File: config.mk
export PLATFORM = asap7
export DESIGN_NAME = pipe_stage_chain_flat
export DESIGN_NICKNAME = d
export VERILOG_FILES = /design/src/rtl/pipe_stage_chain_if.sv /design/src/rtl/pipe_stage_chain.sv /design/src/flat_wrapper.sv
export SDC_FILE = /design/constraint.sdc
export NUM_CORES = 1
export LEC_CHECK = 0
export BUFFER_PORTS_ARGS = -buffer_cell BUFx2_ASAP7_75t_R
export CAP_MARGIN = 10
export CORE_UTILIZATION = 42
export CORNER = TC
export CTS_CLUSTER_DIAMETER = 25
export DETAILED_ROUTE_END_ITERATION = 12
export PLACE_DENSITY_LB_ADDON = 0.25
export SLEW_MARGIN = 20
export SYNTH_ARGS = -nofsm -noshare
export SYNTH_HDL_FRONTEND = slang
export SYNTH_SLANG_ARGS = --single-unit
File: constraint.sdc
# times in ps, capacitances in fF
create_clock -name clk -period 220 [get_ports clk]
set_input_delay 44 -clock clk [delete_from_list [all_inputs] [get_ports clk]]
set_output_delay 44 -clock clk [all_outputs]
set_load 5 [all_outputs]
File: src/rtl/pipe_stage_chain_if.sv
// Bundle between the pipeline chain, its producer (IF) and the hazard/branch controller.
// Payload width and stage count must match the pipe_stage_chain instance they connect to.
interface pipe_stage_chain_if #(
  parameter int unsigned WIDTH  = 64,
  parameter int unsigned STAGES = 4
);

  logic                      in_valid;
  logic [WIDTH-1:0]          in_data;
  logic                      in_ready;
  logic [STAGES-1:0]         stall_req;
  logic [STAGES-1:0]         flush_req;
  logic [STAGES-1:0]         stage_valid;
  logic [STAGES*WIDTH-1:0]   stage_data;
  logic [31:0]               perf_stall_cnt;
  logic [31:0]               perf_flush_cnt;
  logic [31:0]               perf_bubble_cnt;

  // Producer plus hazard controller side.
  modport master (
    output in_valid, in_data, stall_req, flush_req,
    input  in_ready, stage_valid, stage_data,
           perf_stall_cnt, perf_flush_cnt, perf_bubble_cnt
  );

  // Pipeline chain side.
  modport slave (
    input  in_valid, in_data, stall_req, flush_req,
    output in_ready, stage_valid, stage_data,
           perf_stall_cnt, perf_flush_cnt, perf_bubble_cnt
  );

endinterface

File: src/rtl/pipe_stage_chain.sv
// Parametrised chain of pipeline registers with per-stage valid bits,
// stall back-pressure toward younger stages and age-ordered flush.
// Stage 0 is youngest, stage STAGES-1 oldest.
// Optional performance counters are enabled by defining PIPE_STAGE_CHAIN_PERF_EN;
// without it the perf ports read 0 and no counter flops exist.
module pipe_stage_chain #(
  parameter int unsigned      WIDTH       = 64,
  parameter int unsigned      STAGES      = 4,
  parameter logic [WIDTH-1:0] NOP_PAYLOAD = '0
) (
  input logic               clk,
  input logic               rst,
  pipe_stage_chain_if.slave bus
);

  localparam int unsigned CNT_W = 32;

  logic [STAGES-1:0]             valid_q;
  logic [STAGES-1:0]             valid_d;
  logic [STAGES-1:0][WIDTH-1:0]  data_q;
  logic [STAGES-1:0][WIDTH-1:0]  data_d;
  logic [STAGES-1:0]             hold;
  logic [STAGES-1:0]             kill;
  logic                          hold_acc;
  logic                          kill_acc;

  // A stall or flush at stage j reaches every younger stage i <= j.
  always_comb begin
    hold     = '0;
    kill     = '0;
    hold_acc = 1'b0;
    kill_acc = 1'b0;
    for (int i = int'(STAGES) - 1; i >= 0; i--) begin
      hold_acc = hold_acc | bus.stall_req[i];
      kill_acc = kill_acc | bus.flush_req[i];
      hold[i]  = hold_acc;
      kill[i]  = kill_acc;
    end
  end

  // Next stage contents: flush beats stall; a stalled upstream feeds a bubble downstream.
  always_comb begin
    valid_d = valid_q;
    data_d  = data_q;
    if (kill[0]) begin
      valid_d[0] = 1'b0;
      data_d[0]  = NOP_PAYLOAD;
    end else if (!hold[0]) begin
      valid_d[0] = bus.in_valid;
      data_d[0]  = bus.in_valid ? bus.in_data : NOP_PAYLOAD;
    end
    for (int unsigned i = 1; i < STAGES; i++) begin
      if (kill[i]) begin
        valid_d[i] = 1'b0;
        data_d[i]  = NOP_PAYLOAD;
      end else if (hold[i]) begin
        valid_d[i] = valid_q[i];
        data_d[i]  = data_q[i];
      end else if (hold[i-1]) begin
        valid_d[i] = 1'b0;
        data_d[i]  = NOP_PAYLOAD;
      end else begin
        valid_d[i] = valid_q[i-1];
        data_d[i]  = data_q[i-1];
      end
    end
  end

  // Stage registers with synchronous reset to empty NOP stages.
  always_ff @(posedge clk) begin
    if (rst) begin
      valid_q <= '0;
      data_q  <= {STAGES{NOP_PAYLOAD}};
    end else begin
      valid_q <= valid_d;
      data_q  <= data_d;
    end
  end

  // Stage 0 takes the producer payload only when it neither holds nor is flushed.
  assign bus.in_ready    = !hold[0] && !kill[0] && !rst;
  assign bus.stage_valid = valid_q;
  assign bus.stage_data  = data_q;

`ifdef PIPE_STAGE_CHAIN_PERF_EN
  logic [CNT_W-1:0] stall_cnt_q;
  logic [CNT_W-1:0] flush_cnt_q;
  logic [CNT_W-1:0] bubble_cnt_q;
  logic             stall_event;
  logic             flush_event;
  logic             bubble_event;

  // A flush cycle is not counted as a stall cycle even if stalls are also requested.
  assign stall_event  = (|bus.stall_req) && !(|bus.flush_req);
  assign flush_event  = |bus.flush_req;
  assign bubble_event = !valid_q[STAGES-1];

  // Saturating event counters.
  always_ff @(posedge clk) begin
    if (rst) begin
      stall_cnt_q  <= '0;
      flush_cnt_q  <= '0;
      bubble_cnt_q <= '0;
    end else begin
      if (stall_event && (stall_cnt_q != {CNT_W{1'b1}}))
        stall_cnt_q <= stall_cnt_q + CNT_W'(1);
      if (flush_event && (flush_cnt_q != {CNT_W{1'b1}}))
        flush_cnt_q <= flush_cnt_q + CNT_W'(1);
      if (bubble_event && (bubble_cnt_q != {CNT_W{1'b1}}))
        bubble_cnt_q <= bubble_cnt_q + CNT_W'(1);
    end
  end

  assign bus.perf_stall_cnt  = stall_cnt_q;
  assign bus.perf_flush_cnt  = flush_cnt_q;
  assign bus.perf_bubble_cnt = bubble_cnt_q;
`else
  assign bus.perf_stall_cnt  = '0;
  assign bus.perf_flush_cnt  = '0;
  assign bus.perf_bubble_cnt = '0;
`endif

endmodule

File: src/flat_wrapper.sv
// flat-port wrapper written by rule: the top's interface ports become plain ports
module pipe_stage_chain_flat 
#(
  parameter int unsigned      WIDTH       = 64,
  parameter int unsigned      STAGES      = 4,
  parameter logic [WIDTH-1:0] NOP_PAYLOAD = '0
)
  (clk, rst, bus_in_valid, bus_in_data, bus_stall_req, bus_flush_req, bus_in_ready, bus_stage_valid, bus_stage_data, bus_perf_stall_cnt, bus_perf_flush_cnt, bus_perf_bubble_cnt);
  pipe_stage_chain_if #(.WIDTH(WIDTH), .STAGES(STAGES)) bus_i ();
  input logic clk;
  input logic rst;
  input wire logic [$bits(bus_i.in_valid)-1:0] bus_in_valid;
  input wire logic [$bits(bus_i.in_data)-1:0] bus_in_data;
  input wire logic [$bits(bus_i.stall_req)-1:0] bus_stall_req;
  input wire logic [$bits(bus_i.flush_req)-1:0] bus_flush_req;
  output wire logic [$bits(bus_i.in_ready)-1:0] bus_in_ready;
  output wire logic [$bits(bus_i.stage_valid)-1:0] bus_stage_valid;
  output wire logic [$bits(bus_i.stage_data)-1:0] bus_stage_data;
  output wire logic [$bits(bus_i.perf_stall_cnt)-1:0] bus_perf_stall_cnt;
  output wire logic [$bits(bus_i.perf_flush_cnt)-1:0] bus_perf_flush_cnt;
  output wire logic [$bits(bus_i.perf_bubble_cnt)-1:0] bus_perf_bubble_cnt;
  assign bus_i.in_valid = bus_in_valid;
  assign bus_i.in_data = bus_in_data;
  assign bus_i.stall_req = bus_stall_req;
  assign bus_i.flush_req = bus_flush_req;
  assign bus_in_ready = bus_i.in_ready;
  assign bus_stage_valid = bus_i.stage_valid;
  assign bus_stage_data = bus_i.stage_data;
  assign bus_perf_stall_cnt = bus_i.perf_stall_cnt;
  assign bus_perf_flush_cnt = bus_i.perf_flush_cnt;
  assign bus_perf_bubble_cnt = bus_i.perf_bubble_cnt;
  pipe_stage_chain #(.WIDTH(WIDTH), .STAGES(STAGES), .NOP_PAYLOAD(NOP_PAYLOAD)) u_core (.clk(clk), .rst(rst), .bus(bus_i));
endmodule
After elaboration in Yosys (flattened, before gate mapping)

Index checks and enable logic that the tools add are counted.

Flip-flop bits (word level): 260
Bits of input ports: 75

Reductions and logical operators: 9
Bitwise gates (word level): 6
Muxes and demuxes: 7

Operators with widths:

| kind               | count |
|---|---|
| 2-to-1 mux 64 bit  | 4 |
| OR reduction 2 bit | 4 |
| OR 1 bit           | 6 |
| zero test 1 bit    | 3 |
| 2-to-1 mux 1 bit   | 3 |
| logical AND 1 bit  | 2 |

Longest topological paths before layout

Gate-level depths: netlist (run 1).

Word-level depth: 6
Depth in mapped cells: 6
Depth with buffers taken out: 3

Worst setup path before layout (run 1)

OpenSTA, ideal clock, no wires.

Path kind: input to output
Start point: input port bus_stall_req[3]
End point: output port bus_in_ready
Arrival time: 190.3 ps
Required time: 176.0 ps
Setup slack: -14.3 ps
Stages on the path: 5
Cell sequence: BUFx4f NOR3x1 BUFx3 BUFx2 AND3x1

Word-level cells in the longest chain between the ends: 6

RTL lines:

| element                        | RTL line               | source |
|---|---|---|
| start: declaration             | flat_wrapper.sv:14     | `input wire logic [$bits(bus_i.stall_req)-1:0] bus_stall_req;` |
| OR 1 bit (3 in a row)          | pipe_stage_chain.sv:34 | `hold_acc = hold_acc \| bus.stall_req[i];` |
| zero test 1 bit                | --                     |  |
| logical AND 1 bit (2 in a row) | pipe_stage_chain.sv:81 | `assign bus.in_ready = !hold[0] && !kill[0] && !rst;` |
| end: declaration               | flat_wrapper.sv:16     | `output wire logic [$bits(bus_i.in_ready)-1:0] bus_in_ready;` |

Every way passes these cells.

Worst setup path in the final report (run 1)

Start point: register u_core.data_q (netlist bit u_core.bus.stage_data[121])
End point: output port bus_stage_data[121]

RTL lines:

| element                  | RTL line               | source |
|---|---|---|
| start: declaration       | pipe_stage_chain.sv:20 | `logic [STAGES-1:0][WIDTH-1:0] data_q;` |
| start signal: assignment | pipe_stage_chain.sv:73 | `data_q <= {STAGES{NOP_PAYLOAD}};` |
| start signal: assignment | pipe_stage_chain.sv:76 | `data_q <= data_d;` |
| end: declaration         | flat_wrapper.sv:18     | `output wire logic [$bits(bus_i.stage_data)-1:0] bus_stage_data;` |

No word-level cell between the ends.

==> results by group, run 1 <==
Run status
  • Status: finished, violations left
  • Failing checks: negative setup slack

Detailed routing
  • Post-route ant nets: 0
  • DR WL M4: roughly 650 µm
  • Routed length on M2: 1918 µm
  • Final WL: 5270 µm
  • DRC: 0
  • M3 wire len: ~2500 µm
  • DR iter-0 viols: roughly 200
  • Via count: 15815
  • Drt via density: between 6 and 7
  • Drt pass-1 iters: 4
  • Avg WL per Cell: between 2 and 2.5 µm

GRT
  • Largest net degree at the start of global routing: between 50 and 60
  • GR Util All Layers: 11.69%
  • Global-route wire length before repair: roughly 7700 µm
  • Vias in the first global route: between 10000 and 15000
  • Global route overflow: 0

Timing
  • Final setup vio count: between 200 and 300
  • Slew headroom: between 60% and 70%
  • Tmin final: approximately 240 ps
  • Max-slew violations: 0
  • RSZ-0062 raised after global routing: yes
  • Least-Margin Pin Slew: about 130 ps
  • Fmax achieved: 4125 MHz
  • Clock skew: about 7.5 ps
  • Final WS setup: -22.43 ps
  • Fin crit share: 110.2%
  • Hold Vio Cnt, Final: 0

Die
  • Row count: 76
  • Initial Util: around 42%
  • Die Wd: 22.62 µm
  • Core area: 422.2 µm²
  • DIE AREA: 511.8 µm²
  • I/O pin total: around 430
  • Die span in y: between 20 and 25 µm

Placed design
  • Area after DPL: about 210 µm²
  • Routability cong.: around 0.57
  • Port bufs: 335
  • Hpwl dp: ~3400 µm

Pwr
  • Pwr/cell area: 11110 mW/mm²
  • Peak VDD IR: roughly 0.0047 V
  • Leakage power: 322.8 nW
  • Total Power: ~2.9 mW

Clock network
  • CTS tree: built
  • Skew-Pair Late Insertion Delay: 97 ps
  • Total CTS buffers: 34
  • H-tree Lvls: 2
  • Clock sink count: 260
  • Worst-path clk slew: 15 ps
  • Bufs on Longest Clock Path: 3
  • Root Buffer: BUFx4

Worst hold path
  • Hold Startpoint: bus_in_data[58]
  • Min-delay worst type: in -> reg
  • Worst Hold Endpoint: u_core.bus.stage_data[58]$_SDFFE_PP0N_
  • WHS Path Cells: 4

Synthesis
  • Synth Instances: 1476
  • Cell variety after synth: 21
  • Sequential area share after synthesis: 42.45%
  • Avg Inst Size Synth: between 0.1 and 0.15 µm²
  • Post-Syn Area: ~180 µm²
  • Synth Register Bits: between 200 and 300
  • Syn. warnings: 1

Worst setup path
  • Worst reg2reg path depth: 5
  • Critical path fanouts, max: 3
  • Worst reg2reg endpoint: u_core.bus.stage_data[83]$_SDFFE_PP0N_
  • Worst setup EP type: output pin
  • Crit path kind: reg -> out
  • R2R setup slack: about 42 ps
  • Startpoint Class: register
  • Critical path data required time: ~180 ps
  • CP Data Arrival Time: between 150 and 200 ps
  • R2R Path Start: u_core.bus.stage_data[19]$_SDFFE_PP0N_

Layout
  • Nets: about 2300
  • Commonest non-fill, non-tap cell in the layout: BUFx3
  • Fraction of layout cells with a size suffix above 1: a little under three fifths
  • Final instance area: approximately 260 µm²
  • Layout Utilization: between 60 and 70%
  • Fillers: between 2000 and 2500
  • Diode count: 0
  • Syn-to-layout area delta: 44.70%
  • Most frequent cells in the layout: BUFx3 (523), DFFHQNx1 (260), BUFx2 (206)

Run
  • Max-cap violations: 0
routing by layer:
layer | vias to the layer above | track usage, % | part of all wire (%)
M1 | 6129 | - | -
M2 | 8255 | 25.93 | 36
M3 | 1175 | 22.93 | 47
M4 | 256 | 5.026 | 12
M5 | 0 | 3.314 | 4.3
M6 | 0 | 0 | 0
M7 | - | 0 | 0
repair_timing:
| action | in CTS | in global routing |
|---|---|---|
| gates resized for setup | 456 | 50 |
| gates cloned | 0 | 0 |
| hold endpoints to repair | 64 | 11 |
| endpoints found under the setup margin | 261 | 261 |
| hold buffers | 112 | 11 |
| setup buffers | 194 | 101 |
| pin swaps | 3 | 1 |
per-stage QoR:
step / instances / hold WS [ps] / setup WS [ps] / TNS (ps)
after floorplan: 1571 / 67.76 / 1.955 / 0
after global placement: 1916 / 63.88 / -24.56 / -1222
after detailed placement: 1916 / 64.25 / -23.43 / -1185
after CTS: 2281 / 0.01452 / -27.75 / -4915
after global routing: 2393 / 0.3103 / -36.65 / -6844
final: 2393 / 8.467 / -22.43 / -3441
kinds of logic after synthesis:
kind of cell / Yosys count / synth area share, %
compound gates: 260 / 16.44
buf+inv: 492 / 16.24
flops: 260 / 42.45
other cells: 1 / 0.02449
simple gates: 463 / 24.85
final cells by class:
| cell class | count | area (µm²) | area share [%] |
|---|---|---|---|
| well taps | 152 | 4.432 | 1.715 |
| tie cells | 96 | 4.199 | 1.625 |
| multi-input cells | 723 | 74.05 | 28.65 |
| flip-flops and latches | 260 | 75.82 | 29.33 |
| repair buffers | 842 | 79.26 | 30.67 |
| inverters | 261 | 12.55 | 4.857 |
| clock buffers | 59 | 8.150 | 3.153 |
worst max-delay path, stage by stage (launching register included):
cell and delay [ps]:
DFFHQNx1 58, INVx1 19, BUFx3 27
report_power, final:
| part | internal [mW] | switching (mW) | leakage [nW] | total (mW) |
|---|---|---|---|---|
| Clock | 0.671 | 0.505 | 10.5 | 1.18 |
| Sequential | 1.41 | 0.000121 | 56.8 | 1.41 |
| Combinational | 0.0937 | 0.195 | 256 | 0.289 |
| Total | 2.17 | 0.700 | 323 | 2.87 |
Yosys cell counts:
library cell | number | area share (%)
AND3x1 | 1 | 0.049
OA211x2 | 1 | 0.065
AOI22x1 | 64 | 5.2
NAND2x1 | 2 | 0.098
INVx1 | 261 | 6.4
AND4x1 | 64 | 3.7
OR3x1 | 2 | 0.098
OR2x2 | 1 | 0.049
NOR2x1 | 196 | 9.6
DFFHQNx1 | 260 | 42
OA21x2 | 194 | 11
TIELOx1 | 1 | 0.024
BUFx4f | 1 | 0.065
AOI21x1 | 1 | 0.065
BUFx3 | 19 | 0.93
NOR3x1 | 1 | 0.090
OR5x1 | 65 | 4.2
OR4x1 | 67 | 3.8
BUFx6f | 6 | 0.49
BUFx2 | 205 | 8.4
AND2x2 | 64 | 3.1
how the worst max path moves through the flow:
| stage | startpoint | to | depth (start not counted) |
|---|---|---|---|
| floorplan | bus_stall_req[3] | bus_in_ready | 5 |
| global placement | bus_flush_req[2] | bus_in_ready | 5 |
| detailed placement | bus_flush_req[2] | bus_in_ready | 5 |
| CTS | u_core.bus.stage_data[85]$_SDFFE_PP0N_ | bus_stage_data[85] | 2 |
| global route | u_core.bus.stage_data[120]$_SDFFE_PP0N_ | bus_stage_data[120] | 2 |
| finish | u_core.bus.stage_data[121]$_SDFFE_PP0N_ | bus_stage_data[121] | 2 |
flip-flops by register name (all words and copies together) (netlist names):
| name | flops |
|---|---|
| u_core.bus.stage_valid | 4 |
| u_core.bus.stage_data | 256 |
(Power assumes the default switching activity.)
==> run 2, diff against run 1 <==
--- a/config.mk
+++ b/config.mk
@@ -5,13 +5,14 @@
 export SDC_FILE = /design/constraint.sdc
 export NUM_CORES = 1
 export LEC_CHECK = 0
+export ABC_AREA = 1
 export BUFFER_PORTS_ARGS = -buffer_cell BUFx2_ASAP7_75t_R
 export CAP_MARGIN = 10
 export CORE_UTILIZATION = 42
 export CORNER = TC
 export CTS_CLUSTER_DIAMETER = 25
 export DETAILED_ROUTE_END_ITERATION = 12
-export PLACE_DENSITY_LB_ADDON = 0.25
+export PLACE_DENSITY = 0.78
 export SLEW_MARGIN = 20
 export SYNTH_ARGS = -nofsm -noshare
 export SYNTH_HDL_FRONTEND = slang
==> run 2 against run 1 <==
The run still ends with negative setup slack unresolved. Count of clock-buffer cells in the layout is 1 lower. Worst setup slack gained 2.9 ps. Utilization grew 3.1 points. Clock skew decreased by 2.7 ps. Critical path type unchanged.
==> results by group, run 2 <==
Worst setup path
  • Critical path data required time: 176 ps (about the same)
  • Crit path kind: reg -> out (unchanged)
  • Critical path fanouts, max: 2 (was 3)
  • R2R setup slack: 62 ps (was 42 ps)
  • Worst setup EP type: output pin (unchanged)
  • Crit-path max cell delay: 54 ps (was 58 ps)
  • Startpoint Class: register (unchanged)
  • CP max stage cell: DFFHQNx1 (unchanged)
  • R2R Path Start: u_core.bus.stage_data[1]$_SDFFE_PP0N_ (was u_core.bus.stage_data[19]$_SDFFE_PP0N_)
  • Worst reg2reg endpoint: u_core.bus.stage_data[1]$_SDFFE_PP0N_ (was u_core.bus.stage_data[83]$_SDFFE_PP0N_)
  • Worst reg2reg path depth: 6 (was 5)
  • Crit-path cells: INVx1 > BUFx3 (unchanged)
  • CP Data Arrival Time: 196 ps (was 198 ps)
  • Bufs and invs on worst path: 2 (unchanged)
  • Top cell family by delay on the critical path: flip-flops (unchanged)

GRT
  • Largest net degree at the start of global routing: 66 (was 58)
  • Vias in the first global route: 14984 (was 14512)
  • GR Util All Layers: 12.45% (was 11.69%)
  • Global route overflow: 0 (unchanged)
  • Global-route wire length before repair: 8437 µm (was 7692 µm)

Synthesis
  • Synth area leaders: DFFHQNx1 (40%), NAND3x1 (11%), AOI22x1 (10%) (was DFFHQNx1 (42%), OA21x2 (11%), NOR2x1 (9.6%))
  • Cell variety after synth: 19 (was 21)
  • Top post-synthesis cells by count: INVx1 (265), DFFHQNx1 (260), BUFx2 (179), NOR2x1 (133), NAND3x1 (131) (was INVx1 (261), DFFHQNx1 (260), BUFx2 (205), NOR2x1 (196), OA21x2 (194))
  • Synth Instances: 1460 (was 1476)
  • Post-synthesis async set-or-reset flop share: 0% (unchanged)
  • Top-count cell post-synth: INVx1 (unchanged)
  • Top cell type by total area after synthesis: DFFHQNx1 (unchanged)
  • Post-synth top area share: 39.94% (was 42.45%)
  • Syn. warnings: 1 (unchanged)
  • Primary FF master, synth: DFFHQNx1 (unchanged)
  • Synth Register Bits: 260 (unchanged)
  • Sequential area share after synthesis: 39.94% (was 42.45%)
  • Post-Syn Area: 189.8 µm² (was 178.6 µm²)
  • Avg Inst Size Synth: 0.1300 µm² (was 0.1210 µm²)

Pwr
  • Leakage power: 363.9 nW (was 322.8 nW)
  • Pwr/cell area: 10240 mW/mm² (was 11110 mW/mm²)
  • Total Power: 2.942 mW (was 2.871 mW)
  • Peak VDD IR: 0.006438 V (was 0.004722 V)

Timing
  • Setup TNS: -2412 ps (was -3441 ps)
  • Fmax achieved: 4175 MHz (was 4125 MHz)
  • Final WS setup: -19.52 ps (was -22.43 ps)
  • Hold Vio Cnt, Final: 0 (unchanged)
  • WHS: 10.86 ps (was 8.467 ps)
  • RSZ-0062 raised after global routing: yes (unchanged)
  • Tmin final: 239.5 ps (was 242.4 ps)
  • Final setup vio count: 260 (unchanged)
  • Fin crit share: 108.9% (was 110.2%)
  • Clock skew: 4.866 ps (was 7.519 ps)
  • Slew headroom: 49.89% (was 60.42%)
  • Least-Margin Pin Slew: 160.3 ps (was 126.6 ps)
  • Max-slew violations: 0 (unchanged)

Detailed routing
  • Drt pass-1 iters: 4 (unchanged)
  • Avg WL per Cell: 2.503 µm (was 2.202 µm)
  • Drt via density: 6.716 (was 6.609)
  • Post-route ant nets: 0 (unchanged)
  • DRC: 0 (unchanged)
  • DR iter-0 viols: 287 (was 204)
  • Via count: 16487 (was 15815)
  • Final WL: 6145 µm (was 5270 µm)

Run
  • Max-cap violations: 0 (unchanged)

Die
  • Die span in y: 23.26 µm (was 22.62 µm)
  • DIE AREA: 541.0 µm² (was 511.8 µm²)
  • Core area: 446.9 µm² (was 422.2 µm²)
  • I/O pin total: 432 (unchanged)
  • Initial Util: 42.48% (was 42.31%)
  • Row count: 78 (was 76)
  • Die Wd: 23.26 µm (was 22.62 µm)

Run status
  • Failing checks: negative setup slack (unchanged)
  • Status: finished, violations left (unchanged)

Clock network
  • Worst-path clk slew: 17 ps (was 15 ps)
  • H-tree Lvls: 2 (unchanged)
  • Root Buffer: BUFx4 (unchanged)
  • Bufs on Longest Clock Path: 3 (unchanged)
  • CTS tree: built (unchanged)
  • Skew-Pair Late Insertion Delay: 96 ps (was 97 ps)
  • Total CTS buffers: 34 (unchanged)
  • Clock sink count: 260 (unchanged)

Placed design
  • Port bufs: 335 (unchanged)
  • Hpwl dp: 3526 µm (was 3438 µm)
  • Routability cong.: 0.5663 (was 0.5731)
  • Area after DPL: 220.5 µm² (was 205.5 µm²)
  • Pre-CTS setup slack: -3.103 ps (was -23.43 ps)

Layout
  • Nets: 2349 (was 2293)
  • Area of the multi-input gates: 86.59 µm² (was 74.05 µm²)
  • Most frequent cells in the layout: BUFx3 (481), BUFx6f (269), DFFHQNx1 (260) (was BUFx3 (523), DFFHQNx1 (260), BUFx2 (206))
  • Final instance area: 287.4 µm² (was 258.5 µm²)
  • Fraction of layout cells with a size suffix above 1: 53.85% (was 55.42%)
  • Syn-to-layout area delta: 51.37% (was 44.70%)
  • Register Area: 75.82 µm² (unchanged)
  • Fillers: 1616 (was 2037)
  • Number of flip-flops in the largest register: 256 (unchanged)
  • Diode count: 0 (unchanged)
  • Commonest non-fill, non-tap cell in the layout: BUFx3 (unchanged)

Worst hold path
  • Min-delay worst type: in -> reg (unchanged)
  • Worst Hold Endpoint: u_core.bus.stage_data[50]$_SDFFE_PP0N_ (was u_core.bus.stage_data[58]$_SDFFE_PP0N_)
  • WHS Path Cells: 5 (was 4)
  • Hold Startpoint: bus_in_data[50] (was bus_in_data[58])
run 2: cell types whose count changed after synthesis, sizes merged, moves of 66 or more:
cell,before,now
AOI22,64,130
OR4,67,0
NAND3,0,131
OA21,194,0
AOI21,1,130
run 2: cells by family after synthesis:
logic type	count (synthesis)	synth area share, %
buffers and inverters	476	14.50
other	1	0.02304
AO/OA/AOI/OAI	325	21.96
flip-flops	260	39.94
AND/OR/NAND/NOR	398	23.58
run 2: worst max path at each step:
stage          cells after the start  slack, ps                                 endpoint                               startpoint
6_report                           2        -20                      bus_stage_data[237]  u_core.bus.stage_data[237]$_SDFFE_PP0N_
5_1_grt                            2        -31                      bus_stage_data[237]  u_core.bus.stage_data[237]$_SDFFE_PP0N_
4_1_cts                            2        -20                      bus_stage_data[123]  u_core.bus.stage_data[123]$_SDFFE_PP0N_
3_5_place_dp                       6         -3  u_core.bus.stage_data[228]$_SDFFE_PP0N_                         bus_stall_req[2]
3_3_place_gp                       6         -2                             bus_in_ready                         bus_stall_req[3]
2_1_floorplan                      6          5                             bus_in_ready                         bus_stall_req[3]
run 2: worst register-to-register path: cells and delay by family (launching register included):
family	cells	stage delay (ps)
flip-flops	1	52
buffers and inverters	4	68
AO/OA/AOI/OAI	2	27
run 2: repair_timing:
| action | CTS | global route |
|---|---|---|
| pin swaps | 0 | 1 |
| setup buffers | 257 | 135 |
| gates resized for setup | 873 | 24 |
| endpoints found under the setup margin | 261 | 261 |
| hold buffers | 67 | 0 |
| endpoints found under the hold margin | 65 | 0 |
run 2: layout make-up:
type / instances / area share, %
Timing Repair Buffer: 893 / 32.34
Multi-Input combinational cell: 723 / 30.13
Sequential cell: 260 / 26.38
Inverter: 266 / 5.170
Clock buffer: 58 / 2.841
Tap cell: 156 / 1.583
Tie cell: 96 / 1.461
Clock inverter: 3 / 0.08625
run 2: per-stage QoR:
| stage | std cells | util [%] |
|---|---|---|
| after floorplan | 1555 | - |
| after global placement | 1935 | 49.34 |
| after detailed placement | 1935 | 49.34 |
| after CTS | 2320 | 61.53 |
| after global routing | 2455 | 64.30 |
| final | 2455 | 64.30 |
run 2: power breakdown:
part	internal (mW)	switching, mW
logic	0.0969	0.227
clock network	0.684	0.530
registers	1.40	0.000108
total	2.18	0.756
run 2: metal layers:
| metal | share of wire (%) | routed length (µm) | GRT usage, % | up-vias |
|---|---|---|---|---|
| M3 | 51 | 3141 | 26.17 | 1326 |
| M7 | 0 | 0 | 0 | - |
| M6 | 0 | 0 | 0 | 0 |
| M4 | 12 | 764 | 5.055 | 264 |
| M1 | - | - | - | 6044 |
| M2 | 32 | 1984 | 25.88 | 8853 |
| M5 | 4.1 | 255 | 3.494 | 0 |
